**src/rtl/mc_ctrl_fsm_if.sv**
```systemverilog
// Control bundle between the MIPS multicycle controller and its datapath.
// master = controller (consumes op/funct/zero, drives enables and selects); slave = datapath.
interface mc_ctrl_fsm_if;
  logic [5:0] op;
  logic [5:0] funct;
  logic       zero;
  logic       PCWr;
  logic       IRWr;
  logic       RFWr;
  logic       DMWr;
  logic       B_sel;
  logic [1:0] RFin_sel;
  logic [1:0] RFout_sel;
  logic [1:0] npcop;
  logic [1:0] extop;
  logic [3:0] aluop;
  logic       instr_done;
  logic       illegal;

  modport master (
    input  op, funct, zero,
    output PCWr, IRWr, RFWr, DMWr, B_sel, RFin_sel, RFout_sel,
           npcop, extop, aluop, instr_done, illegal
  );

  modport slave (
    output op, funct, zero,
    input  PCWr, IRWr, RFWr, DMWr, B_sel, RFin_sel, RFout_sel,
           npcop, extop, aluop, instr_done, illegal
  );
endinterface

```
**src/rtl/mc_ctrl_fsm.sv**
```systemverilog
// MIPS multicycle control FSM; CTRL_ILLEGAL_TRAP_EN makes illegal instructions halt until reset.
// Latency: j/jal/jr/beq 3 cycles, sw/R-type/ori/lui 4, lw 5; outputs registered except the PCWr branch term.
// Backpressure: none; the datapath is assumed to complete every step in one cycle.
module mc_ctrl_fsm (
  input  logic          clk,
  input  logic          rst,
  mc_ctrl_fsm_if.master bus
);

  typedef enum logic [3:0] {
    S_IDLE, S_FETCH, S_DCD, S_EXE, S_MEM, S_WB, S_BR, S_JMP, S_HALT
  } state_t;

  localparam logic [5:0] OP_RTYPE = 6'b000000;
  localparam logic [5:0] OP_ORI   = 6'b001101;
  localparam logic [5:0] OP_LUI   = 6'b001111;
  localparam logic [5:0] OP_LW    = 6'b100011;
  localparam logic [5:0] OP_SW    = 6'b101011;
  localparam logic [5:0] OP_BEQ   = 6'b000100;
  localparam logic [5:0] OP_J     = 6'b000010;
  localparam logic [5:0] OP_JAL   = 6'b000011;
  localparam logic [5:0] FN_ADDU  = 6'b100001;
  localparam logic [5:0] FN_SUBU  = 6'b100011;
  localparam logic [5:0] FN_JR    = 6'b001000;

  localparam logic [3:0] ALU_ADD = 4'b0000;
  localparam logic [3:0] ALU_SUB = 4'b0001;
  localparam logic [3:0] ALU_OR  = 4'b0010;

  state_t state, nxt;

  logic is_addu, is_subu, is_jr, is_ori, is_lui, is_lw, is_sw, is_beq, is_j, is_jal;
  logic is_ralu, is_legal;

  assign is_addu  = (bus.op == OP_RTYPE) && (bus.funct == FN_ADDU);
  assign is_subu  = (bus.op == OP_RTYPE) && (bus.funct == FN_SUBU);
  assign is_jr    = (bus.op == OP_RTYPE) && (bus.funct == FN_JR);
  assign is_ori   = (bus.op == OP_ORI);
  assign is_lui   = (bus.op == OP_LUI);
  assign is_lw    = (bus.op == OP_LW);
  assign is_sw    = (bus.op == OP_SW);
  assign is_beq   = (bus.op == OP_BEQ);
  assign is_j     = (bus.op == OP_J);
  assign is_jal   = (bus.op == OP_JAL);
  assign is_ralu  = is_addu | is_subu;
  assign is_legal = is_ralu | is_jr | is_ori | is_lui | is_lw | is_sw | is_beq | is_j | is_jal;

  // ALU-side selects shared by EXE, MEM and WB so operands stay steady through write-back
  logic       exe_b_sel;
  logic [1:0] exe_extop;
  logic [3:0] exe_aluop;

  always_comb begin
    exe_b_sel = 1'b0;
    exe_extop = 2'b00;
    exe_aluop = ALU_ADD;
    if (is_ralu) begin
      exe_aluop = is_subu ? ALU_SUB : ALU_ADD;
    end else if (is_ori) begin
      exe_b_sel = 1'b1;
      exe_aluop = ALU_OR;
    end else if (is_lui) begin
      exe_b_sel = 1'b1;
      exe_extop = 2'b10;
      exe_aluop = ALU_OR;
    end else if (is_lw || is_sw) begin
      exe_b_sel = 1'b1;
      exe_extop = 2'b01;
    end
  end

  logic       pcwr_d, irwr_d, rfwr_d, dmwr_d, b_sel_d, done_d;
  logic [1:0] rfin_d, rfout_d, npcop_d, extop_d;
  logic [3:0] aluop_d;
  logic       pcwr_q, irwr_q, rfwr_q, dmwr_q, b_sel_q, done_q;
  logic [1:0] rfin_q, rfout_q, npcop_q, extop_q;
  logic [3:0] aluop_q;
`ifdef CTRL_ILLEGAL_TRAP_EN
  logic       illegal_d, illegal_q;
`endif

  always_comb begin
    nxt     = state;
    pcwr_d  = 1'b0;
    irwr_d  = 1'b0;
    rfwr_d  = 1'b0;
    dmwr_d  = 1'b0;
    b_sel_d = 1'b0;
    done_d  = 1'b0;
    rfin_d  = 2'b00;
    rfout_d = 2'b00;
    npcop_d = 2'b00;
    extop_d = 2'b00;
    aluop_d = ALU_ADD;
`ifdef CTRL_ILLEGAL_TRAP_EN
    illegal_d = 1'b0;
`endif

    case (state)
      S_IDLE:  nxt = S_FETCH;
      S_FETCH: nxt = S_DCD;
      S_DCD: begin
        if (!is_legal) begin
`ifdef CTRL_ILLEGAL_TRAP_EN
          nxt = S_HALT;
`else
          nxt = S_FETCH;
`endif
        end else if (is_beq) begin
          nxt = S_BR;
        end else if (is_j || is_jal || is_jr) begin
          nxt = S_JMP;
        end else begin
          nxt = S_EXE;
        end
      end
      S_EXE:   nxt = (is_lw || is_sw) ? S_MEM : S_WB;
      S_MEM:   nxt = is_lw ? S_WB : S_FETCH;
      S_WB:    nxt = S_FETCH;
      S_BR:    nxt = S_FETCH;
      S_JMP:   nxt = S_FETCH;
      S_HALT:  nxt = S_HALT;
      default: nxt = S_IDLE;
    endcase

    // Outputs are decoded for the state being entered, so they hold for its whole cycle
    case (nxt)
      S_FETCH: begin
        irwr_d = 1'b1;
        pcwr_d = 1'b1;
      end
      S_EXE: begin
        b_sel_d = exe_b_sel;
        extop_d = exe_extop;
        aluop_d = exe_aluop;
      end
      S_MEM: begin
        b_sel_d = exe_b_sel;
        extop_d = exe_extop;
        aluop_d = exe_aluop;
        dmwr_d  = is_sw;
        done_d  = is_sw;
      end
      S_WB: begin
        b_sel_d = exe_b_sel;
        extop_d = exe_extop;
        aluop_d = exe_aluop;
        rfwr_d  = 1'b1;
        done_d  = 1'b1;
        rfin_d  = is_lw ? 2'b01 : 2'b00;
        rfout_d = is_ralu ? 2'b01 : 2'b00;
      end
      S_BR: begin
        aluop_d = ALU_SUB;
        extop_d = 2'b01;
        npcop_d = 2'b01;
        done_d  = 1'b1;
      end
      S_JMP: begin
        pcwr_d  = 1'b1;
        done_d  = 1'b1;
        npcop_d = is_jr ? 2'b11 : 2'b10;
        if (is_jal) begin
          rfwr_d  = 1'b1;
          rfin_d  = 2'b10;
          rfout_d = 2'b10;
        end
      end
`ifdef CTRL_ILLEGAL_TRAP_EN
      S_HALT:  illegal_d = 1'b1;
`endif
      default: ;
    endcase
  end

  always_ff @(posedge clk or posedge rst) begin
    if (rst) begin
      state   <= S_IDLE;
      pcwr_q  <= 1'b0;
      irwr_q  <= 1'b0;
      rfwr_q  <= 1'b0;
      dmwr_q  <= 1'b0;
      b_sel_q <= 1'b0;
      done_q  <= 1'b0;
      rfin_q  <= 2'b00;
      rfout_q <= 2'b00;
      npcop_q <= 2'b00;
      extop_q <= 2'b00;
      aluop_q <= 4'b0000;
`ifdef CTRL_ILLEGAL_TRAP_EN
      illegal_q <= 1'b0;
`endif
    end else begin
      state   <= nxt;
      pcwr_q  <= pcwr_d;
      irwr_q  <= irwr_d;
      rfwr_q  <= rfwr_d;
      dmwr_q  <= dmwr_d;
      b_sel_q <= b_sel_d;
      done_q  <= done_d;
      rfin_q  <= rfin_d;
      rfout_q <= rfout_d;
      npcop_q <= npcop_d;
      extop_q <= extop_d;
      aluop_q <= aluop_d;
`ifdef CTRL_ILLEGAL_TRAP_EN
      illegal_q <= illegal_d;
`endif
    end
  end

  // Branch resolution uses zero from the BR cycle itself, hence the unregistered term
  assign bus.PCWr       = pcwr_q | ((state == S_BR) & bus.zero);
  assign bus.IRWr       = irwr_q;
  assign bus.RFWr       = rfwr_q;
  assign bus.DMWr       = dmwr_q;
  assign bus.B_sel      = b_sel_q;
  assign bus.RFin_sel   = rfin_q;
  assign bus.RFout_sel  = rfout_q;
  assign bus.npcop      = npcop_q;
  assign bus.extop      = extop_q;
  assign bus.aluop      = aluop_q;
  assign bus.instr_done = done_q;
`ifdef CTRL_ILLEGAL_TRAP_EN
  assign bus.illegal    = illegal_q;
`else
  assign bus.illegal    = 1'b0;
`endif

endmodule

```
**src/flat_wrapper.sv**
```systemverilog
// flat-port wrapper written by rule: the top's interface ports become plain ports
module mc_ctrl_fsm_flat 
  (clk, rst, bus_op, bus_funct, bus_zero, bus_PCWr, bus_IRWr, bus_RFWr, bus_DMWr, bus_B_sel, bus_RFin_sel, bus_RFout_sel, bus_npcop, bus_extop, bus_aluop, bus_instr_done, bus_illegal);
  mc_ctrl_fsm_if bus_i ();
  input  logic clk;
  input  logic rst;
  input wire logic [$bits(bus_i.op)-1:0] bus_op;
  input wire logic [$bits(bus_i.funct)-1:0] bus_funct;
  input wire logic [$bits(bus_i.zero)-1:0] bus_zero;
  output wire logic [$bits(bus_i.PCWr)-1:0] bus_PCWr;
  output wire logic [$bits(bus_i.IRWr)-1:0] bus_IRWr;
  output wire logic [$bits(bus_i.RFWr)-1:0] bus_RFWr;
  output wire logic [$bits(bus_i.DMWr)-1:0] bus_DMWr;
  output wire logic [$bits(bus_i.B_sel)-1:0] bus_B_sel;
  output wire logic [$bits(bus_i.RFin_sel)-1:0] bus_RFin_sel;
  output wire logic [$bits(bus_i.RFout_sel)-1:0] bus_RFout_sel;
  output wire logic [$bits(bus_i.npcop)-1:0] bus_npcop;
  output wire logic [$bits(bus_i.extop)-1:0] bus_extop;
  output wire logic [$bits(bus_i.aluop)-1:0] bus_aluop;
  output wire logic [$bits(bus_i.instr_done)-1:0] bus_instr_done;
  output wire logic [$bits(bus_i.illegal)-1:0] bus_illegal;
  assign bus_i.op = bus_op;
  assign bus_i.funct = bus_funct;
  assign bus_i.zero = bus_zero;
  assign bus_PCWr = bus_i.PCWr;
  assign bus_IRWr = bus_i.IRWr;
  assign bus_RFWr = bus_i.RFWr;
  assign bus_DMWr = bus_i.DMWr;
  assign bus_B_sel = bus_i.B_sel;
  assign bus_RFin_sel = bus_i.RFin_sel;
  assign bus_RFout_sel = bus_i.RFout_sel;
  assign bus_npcop = bus_i.npcop;
  assign bus_extop = bus_i.extop;
  assign bus_aluop = bus_i.aluop;
  assign bus_instr_done = bus_i.instr_done;
  assign bus_illegal = bus_i.illegal;
  mc_ctrl_fsm u_core (.clk(clk), .rst(rst), .bus(bus_i));
endmodule
```
**config.mk**
```make
export PLATFORM = ihp-sg13g2
export DESIGN_NAME = mc_ctrl_fsm_flat
export DESIGN_NICKNAME = d
export VERILOG_FILES = /design/src/rtl/mc_ctrl_fsm_if.sv /design/src/rtl/mc_ctrl_fsm.sv /design/src/flat_wrapper.sv
export SDC_FILE = /design/constraint.sdc
export NUM_CORES = 1
export LEC_CHECK = 0
export BUFFER_PORTS_ARGS = -buffer_cell sg13g2_buf_4
export CORE_UTILIZATION = 40
export CTS_CLUSTER_DIAMETER = 200
export DETAILED_ROUTE_END_ITERATION = 8
export HOLD_SLACK_MARGIN = 0.03
export PLACE_DENSITY_LB_ADDON = 0.08
export REMOVE_ABC_BUFFERS = 1
export SYNTH_ARGS = -nofsm -noshare
export SYNTH_HDL_FRONTEND = slang
export SYNTH_SLANG_ARGS = --single-unit
```
**constraint.sdc**
```tcl
create_clock -name clk -period 4 [get_ports clk]
set_clock_uncertainty 0.2 [all_clocks]
set_input_delay 0.8 -clock clk [delete_from_list [all_inputs] [get_ports clk]]
set_output_delay 0.8 -clock clk [all_outputs]
set_load 0.03 [all_outputs]
```
# Word-level counts from Yosys, hierarchy flattened
# Cells that the tools add are included.
[op_classes] muxes=34 bitwise_logic=11 reduce_logical=12 n_eq_ne=24
[ops] op="$eq A4 B3 Y1 const B" count=8
[ops] op="$eq A6 B6 Y1 const B" count=4
[ops] op="$pmux W4 S6" count=1
[ops] op="$eq A6 B4 Y1 const B" count=3
[ops] op="$mux W4" count=4
[ops] op="$pmux W2 S2" count=4
[ops] op="$mux W1" count=15
[ops] op="$eq A4 B2 Y1 const B" count=3
[ops] op="$eq A6 B2 Y1 const B" count=2
[ops] op="$mux W2" count=5
[ops] op="$or A1 B1 Y1" count=10
[ops] op="$eq A4 B1 Y1 const B" count=2
[ops] op="$pmux W4 S2" count=1
[ops] op="$eq A6 B3 Y1 const B" count=1
[ops] op="$logic_not A6 Y1" count=1
[ops] op="$mux W3" count=2
[ops] op="$reduce_or A3 Y1" count=2
[ops] op="$eq A4 B4 Y1 const B" count=1
[ops] op="$logic_not A4 Y1" count=1
[ops] op="$pmux W1 S2" count=2
[ops] op="$reduce_or A4 Y1" count=1
[ops] op="$logic_and A1 B1 Y1" count=3
[ops] op="$logic_or A1 B1 Y1" count=3
[ops] op="$reduce_or A2 Y1" count=1
[ops] op="$and A1 B1 Y1" count=1
[totals] output_inout_bits=19 ff_bits=22 elab_cells=93

# Depth between registers and ports, before layout
# Gate-level depths: netlist (run 1).
[logic_depth] ltp_word=16 mapped_depth=6

# Worst setup path after synthesis (run 1)
# OpenSTA, ideal clock, no wires.
[synth_timing] path_kind="input to output" start="input port bus_zero" end="output port bus_PCWr" path_stages=3 n_path_buf=0 t_required_ps=3000 arrival_ps=1075 path_slack_ps=1925 cell_sequence="nand2_1 -> nor3_1 -> or2_1"
[synth_via] elab_chain_cells=2
[synth_rtl] element="start, declared" line="flat_wrapper.sv:9" rtl="input wire logic [$bits(bus_i.zero)-1:0] bus_zero;"
[synth_rtl] element="$and A1 B1 Y1" line="mc_ctrl_fsm.sv:213" rtl="assign bus.PCWr = pcwr_q | ((state == S_BR) & bus.zero);"
[synth_rtl] element="$or A1 B1 Y1" line="mc_ctrl_fsm.sv:213"
[synth_rtl] element="end, declared" line="flat_wrapper.sv:10" rtl="output wire logic [$bits(bus_i.PCWr)-1:0] bus_PCWr;"
# Every way passes these cells.

# Worst setup path after layout (run 1)
# Ends and elaborated chain as after synthesis.

==> flow_metrics.env, run 1 <==
export IMPL_crit_fanout=1
export IMPL_slew_viol_final=0
export IMPL_grt_pass1_wl_mm=5.44
export IMPL_postRouteAntennaNets=0
export IMPL_cp_data_required_time_ns=3.00
export IMPL_whs_ns=0.145
export IMPL_grt_pass1_vias=854
export IMPL_synth_largest_area_cell="dfrbpq_1"
export IMPL_cts_hold_buf=0
export IMPL_wl_per_cell_um=23.9
export IMPL_layout_nets=150
export IMPL_outcome="finished clean"
export IMPL_combPwrFrac_pct=28.1
export IMPL_vias=793
export IMPL_critical_path_class="in -> out"
export IMPL_crit_path_top_delay_cell="or2_1"
export IMPL_hold_viol=0
export IMPL_chipHeight_um=100
export IMPL_fin_setup_tns_ns=0
export IMPL_fp_dieW_um=100
export IMPL_dieArea_mm2=0.0101
export IMPL_io_pins=34
export IMPL_postLayoutCoreUtil_pct=55.7
export IMPL_clock_path_buffers=2
export IMPL_grt_use_total_pct=5.16
export IMPL_synth_comb_area_leader="simple AND/OR/NAND/NOR gates"
export IMPL_first_iter_violations=50
export IMPL_yosysTopAreaCellShare_pct=54.6
export IMPL_sw_frac_of_total_pct=24.9
export IMPL_wirelength_mm=3.20
export IMPL_dp_hpwl_mm=2.57
export IMPL_post_synth_cell_area_avg_um2=17.2
export IMPL_postCtsSetupRepairBufs=0
export IMPL_grt_overflow=0
export IMPL_r2r_start="u_core.state[2]"
export IMPL_hold_start="u_core.state[3]"
export IMPL_clock_sinks=19
export IMPL_synth_distinct_cells=24
export IMPL_yosys_top_cells_area="dfrbpq_1 (55%), nand2b_1 (3.7%), or4_1 (3.4%), or2_1 (3.2%), nand2_1 (3.0%)"
export IMPL_core_area_mm2=0.00392
export IMPL_setup_viol_count_final=0
export IMPL_rrSetupSlack_ns=2.51
export IMPL_maxCapViolCount=0
export IMPL_synth_area_mm2=0.00171
export IMPL_syn_to_final_growth_pct=28.0
export IMPL_end_kind="output port"
export IMPL_p_seq_share_pct=60.1
export IMPL_worstPathCellList="buf_4 > nand2_1 > nor3_1 > or2_1 > buf_4"
export IMPL_synth_xor_area_share_pct=0
export IMPL_critPathMostFrequentCell="buf_4"
export IMPL_leakagePower_nw=122
export IMPL_synth_mux_area_fraction_pct=0
export IMPL_drv_fanout=0
export IMPL_cp_startpoint="bus_zero"
export IMPL_crit_path_max_incr_delay_ns=0.10
export IMPL_antenna_found_initial=0
export IMPL_p_per_area_mw_per_mm2=241
export IMPL_drc=0
export IMPL_fin_crit_sh_pct=55.0
export IMPL_port_buffers=30
export IMPL_max_slew_margin_pct=79.6
export IMPL_stdcell_count=134
export IMPL_clk_pin_slew_worst_paths_ns=0.05
export IMPL_synthSimpleGateAreaFrac_pct=29.8
export IMPL_clk_latency_ns=0.19
export IMPL_fmax_ghz=0.455
export IMPL_cts_resized=0
export IMPL_crit_arrival_ns=1.20
export IMPL_cts_tree="built"
export IMPL_cp_start_kind="primary input"
export IMPL_insertedDiodeCount=0
export IMPL_place_congestion=0.529
export IMPL_grt_setup_unrepaired="no"
export IMPL_drt_first_pass_iters=4
export IMPL_p_sw_w=0.000131
export IMPL_cts_buffers=5
export IMPL_grt_max_degree=9
export IMPL_synth_cells=99
export IMPL_fin_crit_ns=2.20
export IMPL_htree_num_levels=2
export IMPL_worst_pin_slew_ns=0.511
export IMPL_drive_gt1_share_pct=29.1
export IMPL_yosys_warnings=1
export IMPL_root_buffer="buf_2"
export IMPL_p_clk_share_pct=11.8
export IMPL_fp_row_count=16
export IMPL_yosysSeqAreaShare_pct=54.6
export IMPL_start_util_pct=43.5
export IMPL_synth_seq_cells=19
export IMPL_synth_compound_area_share_pct=10.5
export IMPL_viasPerCell=5.92
export IMPL_tapCellCount=0
export IMPL_max_vdd_ir_drop_mv=1.39
export IMPL_fillers=216
export IMPL_hold_class="reg -> reg"
export IMPL_p_int_w=0.000395
export IMPL_dp_cells=128
==> cell usage in the layout (no fill, tap or decap), types with 5 or more instances in the layout <==
master    count
nand2_1       7
or2_1         6
buf_4        30
inv_1         6
nor2_1        7
dfrbpq_1     19
buf_2         5
nand2b_1      7
==> cells in the mapped netlist <==
cell type and number:
a21oi_2 3, nor4_1 3, nor3_1 3, buf_2 1, dfrbpq_1 19, nand3b_1 4
inv_1 5, or3_1 1, and2_1 4, tielo 1, nor4_2 1, nand2b_1 7
or4_1 4, nor2b_1 3, and3_1 1, buf_1 6, a21o_1 3, a221oi_1 3
a21oi_1 4, o21ai_1 2, or2_1 6, nand3_1 1, nor2_1 7, nand2_1 7
==> worst max-delay path: cells and delay by family <==
kind,cells,cell delay (ns)
and+or+nand+nor,3,0.24
buffers and inverters,2,0.16
==> flip-flops by register name, summed over array words and instances (netlist names) <==
name and flops:
u_core.state 4, u_core.bus.RFin_sel 2, u_core.bus.aluop 2, u_core.bus.extop 2, u_core.bus.npcop 2, u_core.bus.B_sel 1
u_core.bus.DMWr 1, u_core.bus.IRWr 1, u_core.bus.RFWr 1, u_core.bus.RFout_sel 1, u_core.bus.instr_done 1, u_core.pcwr_q 1
==> kinds of logic (layout without fill, tap and decap cells) <==
| kind of cell | after synthesis | after routing |
|---|---|---|
| and+or+nand+nor | 52 | 52 |
| DFF | 19 | 19 |
| AOI/OAI and AO/OA | 15 | 15 |
| buffers and inverters | 12 | 45 |
| other | 1 | 3 |
==> final timing paths <==
| check | end | depth (start not counted) |
|---|---|---|
| hold / removal | u_core.bus.RFin_sel[0] | 1 |
| max in group asynchronous | u_core.bus.RFin_sel[1] | 4 |
| setup / recovery | bus_PCWr | 5 |
| setup reg to reg | u_core.bus.RFin_sel[1] | 5 |
| hold reg to reg | u_core.bus.RFin_sel[0] | 1 |
| min in group asynchronous | u_core.pcwr_q | 2 |
==> cell type report <==
type | count | area [um2] | area share (%)
clock buffers | 5 | 45.4 | 2.08
repair buffers | 34 | 464 | 21.3
clock inverters | 1 | 5.44 | 0.249
multi-input cells | 67 | 688 | 31.5
flip-flops and latches | 19 | 931 | 42.6
inverters | 5 | 27.2 | 1.25
tie cells | 3 | 21.8 | 0.998
==> layer usage <==
metal	global-route usage, %	vias up	wire length (um)
Metal1	-	420	-
Metal2	13.3	363	1620
Metal3	7.99	10	1540
Metal4	0	0	40
Metal5	0	-	0
==> power by group through the flow <==
stage	Sequential, W	Combinational, W	Clock, W
floorplan	0.000331	0.0000797	0
global placement	0.000319	0.000147	0
detailed placement	0.000320	0.000148	0
CTS	0.000316	0.000149	0.0000645
global route	0.000318	0.000164	0.0000729
finish	0.000316	0.000148	0.0000620
==> metrics by stage <==
stage          cell area [um2]  worst slack [ns]  power [W]
6_report                  2180              1.80   0.000526
5_1_grt                   2180              1.75   0.000555
4_1_cts                   2180              1.80   0.000530
3_5_place_dp              2130              1.80   0.000468
3_3_place_gp              2130              1.79   0.000466
2_1_floorplan             1670              1.92   0.000411
Note: power is estimated with default switching activity, not from simulation.
==> run 2, diff against run 1 <==
==> constraint.sdc (replaced) <==
create_clock -name clk -period 1.79 [get_ports clk]
set_clock_uncertainty 0.2 [all_clocks]
set_input_delay 0.358 -clock clk [delete_from_list [all_inputs] [get_ports clk]]
set_output_delay 0.358 -clock clk [all_outputs]
set_load 0.03 [all_outputs]
==> run 2 against run 1 <==
Against the previous run: non-clock buffer count rose by 1; register-to-register slack got worse by 2.1 ns; final cell count rose by 0.75%; utilization rose by 0.19 points; wire length fell by 0.41%; clock-buffer cell count did not move; sequential power rose by 120%; via count fell by 3.9%; sequential cell count did not move; first-iteration DRC count fell by 10%; largest power group unchanged.
==> flow_metrics.env, run 2 (same netlist as run 1, synthesis figures left out) <==
export IMPL_insertedDiodeCount=0
export IMPL_postLayoutCoreUtil_pct=55.9
export IMPL_fin_crit_sh_pct=83.2
export IMPL_fin_ws_ns=0.301
export IMPL_drive_gt1_share_pct=28.9
export IMPL_worstHoldPathCells=1
export IMPL_end_kind="output port"
export IMPL_grt_pass1_vias=816
export IMPL_postCtsSetupRepairBufs=0
export IMPL_io_pins=34
export IMPL_htree_num_levels=2
export IMPL_cts_buffers=5
export IMPL_core_area_mm2=0.00392
export IMPL_cts_hold_buf=0
export IMPL_stdcell_count=135
export IMPL_hold_end="u_core.bus.RFin_sel[0]"
export IMPL_layout_nets=151
export IMPL_outcome="finished clean"
export IMPL_grt_use_total_pct=4.78
export IMPL_clk_pin_slew_worst_paths_ns=0.06
export IMPL_dp_hpwl_mm=2.58
export IMPL_fin_crit_ns=1.49
export IMPL_grt_overflow=0
export IMPL_hold_viol=0
export IMPL_p_sw_w=0.000291
export IMPL_hold_start="u_core.state[3]"
export IMPL_setup_viol_count_final=0
export IMPL_worst_pin_slew_ns=0.248
export IMPL_drv_fanout=0
export IMPL_fillers=228
export IMPL_max_vdd_ir_drop_mv=1.89
export IMPL_dieArea_mm2=0.0101
export IMPL_chipHeight_um=100
export IMPL_crit_fanout=6
export IMPL_final_cell_mix="buf_4 (30), dfrbpq_1 (19), nand2b_1 (7), nor2_1 (7), nand2_1 (7)"
export IMPL_drt_first_pass_iters=4
export IMPL_clock_path_buffers=2
export IMPL_cp_data_required_time_ns=1.23
export IMPL_start_util_pct=43.5
export IMPL_leakagePower_nw=119
export IMPL_dp_slack_ns=0.193
export IMPL_p_per_area_mw_per_mm2=536
export IMPL_fin_setup_tns_ns=0
export IMPL_slew_viol_final=0
export IMPL_critical_path_class="reg -> out"
export IMPL_crit_arrival_ns=0.93
export IMPL_combPwrFrac_pct=27.8
export IMPL_clk_latency_ns=0.18
export IMPL_top_register="u_core.state"
export IMPL_drc=0
export IMPL_grt_max_degree=9
export IMPL_root_buffer="buf_2"
export IMPL_cts_resized=0
export IMPL_grt_pass1_wl_mm=5.03
export IMPL_maxCapViolCount=0
export IMPL_wl_per_cell_um=23.6
export IMPL_viasPerCell=5.64
export IMPL_total_power_w=0.00117
export IMPL_r2r_end="u_core.bus.extop[1]"
export IMPL_wirelength_mm=3.19
export IMPL_dp_cells=129
export IMPL_layout_commonest_cell="buf_4"
export IMPL_grt_setup_unrepaired="no"
export IMPL_fp_row_count=16
export IMPL_antenna_found_initial=0
export IMPL_max_slew_margin_pct=90.1
export IMPL_p_clk_share_pct=11.9
export IMPL_multi_input_area_um2=688
export IMPL_first_iter_violations=45
export IMPL_hold_class="reg -> reg"
export IMPL_sw_frac_of_total_pct=24.7
export IMPL_port_buffers=30
export IMPL_cp_start_kind="register"
export IMPL_r2r_start="u_core.state[2]"
export IMPL_postRouteAntennaNets=0
export IMPL_p_int_w=0.000884
export IMPL_tapCellCount=0
export IMPL_largest_reg_flops=4
export IMPL_vias=762
export IMPL_p_seq_share_pct=60.3
export IMPL_worst_r2r_path_depth=6
export IMPL_fp_dieW_um=100
export IMPL_fmax_ghz=0.672
export IMPL_syn_to_final_growth_pct=28.4
export IMPL_cts_tree="built"
export IMPL_rrSetupSlack_ns=0.45
export IMPL_place_congestion=0.524
export IMPL_clock_sinks=19
export IMPL_regArea_um2=931
run 2: area by class of cell:
type	instances	area share, %
flip-flops and latches	19	42.5
multi-input cells	67	31.4
repair buffers	35	21.5
clock buffers	5	2.07
inverters	5	1.24
tie cells	3	0.994
clock inverters	1	0.249
run 2: worst max path at each step:
stage | slack (ns) | from | to
6_report | 0.30 | u_core.state[1] | bus_PCWr
5_1_grt | 0.16 | u_core.state[1] | bus_PCWr
4_1_cts | 0.28 | u_core.state[1] | bus_PCWr
3_5_place_dp | 0.19 | bus_op[3] | u_core.bus.instr_done
3_3_place_gp | 0.19 | bus_op[3] | u_core.bus.instr_done
2_1_floorplan | 0.38 | bus_op[2] | u_core.bus.RFin_sel[1]
run 2: through the flow:
stage                     cell area, um2  hold WS [ns]
final                               2190         0.137
after global routing                2190         0.115
after CTS                           2190         0.130
after detailed placement            2140         0.119
after global placement              2140         0.120
after floorplan                     1670         0.120
run 2: power groups by stage:
stage	Combinational (W)	Clock [W]	Sequential, W
final	0.000326	0.000140	0.000708
after global routing	0.000359	0.000163	0.000715
after CTS	0.000326	0.000146	0.000708
after detailed placement	0.000326	0	0.000716
after global placement	0.000324	0	0.000718
after floorplan	0.000178	0	0.000740
run 2: per-layer routing:
metal | share of wire, % | track usage [%] | wire (um) | vias up
Metal3 | 48 | 7.69 | 1530 | 4
Metal5 | 0 | 0 | 0 | -
Metal4 | 0.81 | 0 | 26 | 0
Metal1 | - | - | - | 420
Metal2 | 51 | 11.9 | 1640 | 338
run 2: worst max-delay path, stage by stage, from the launching register on:
cell,delay (ns)
dfrbpq_1,0.25
nand2b_1,0.16
nor3_1,0.14
or2_1,0.10
buf_4,0.10
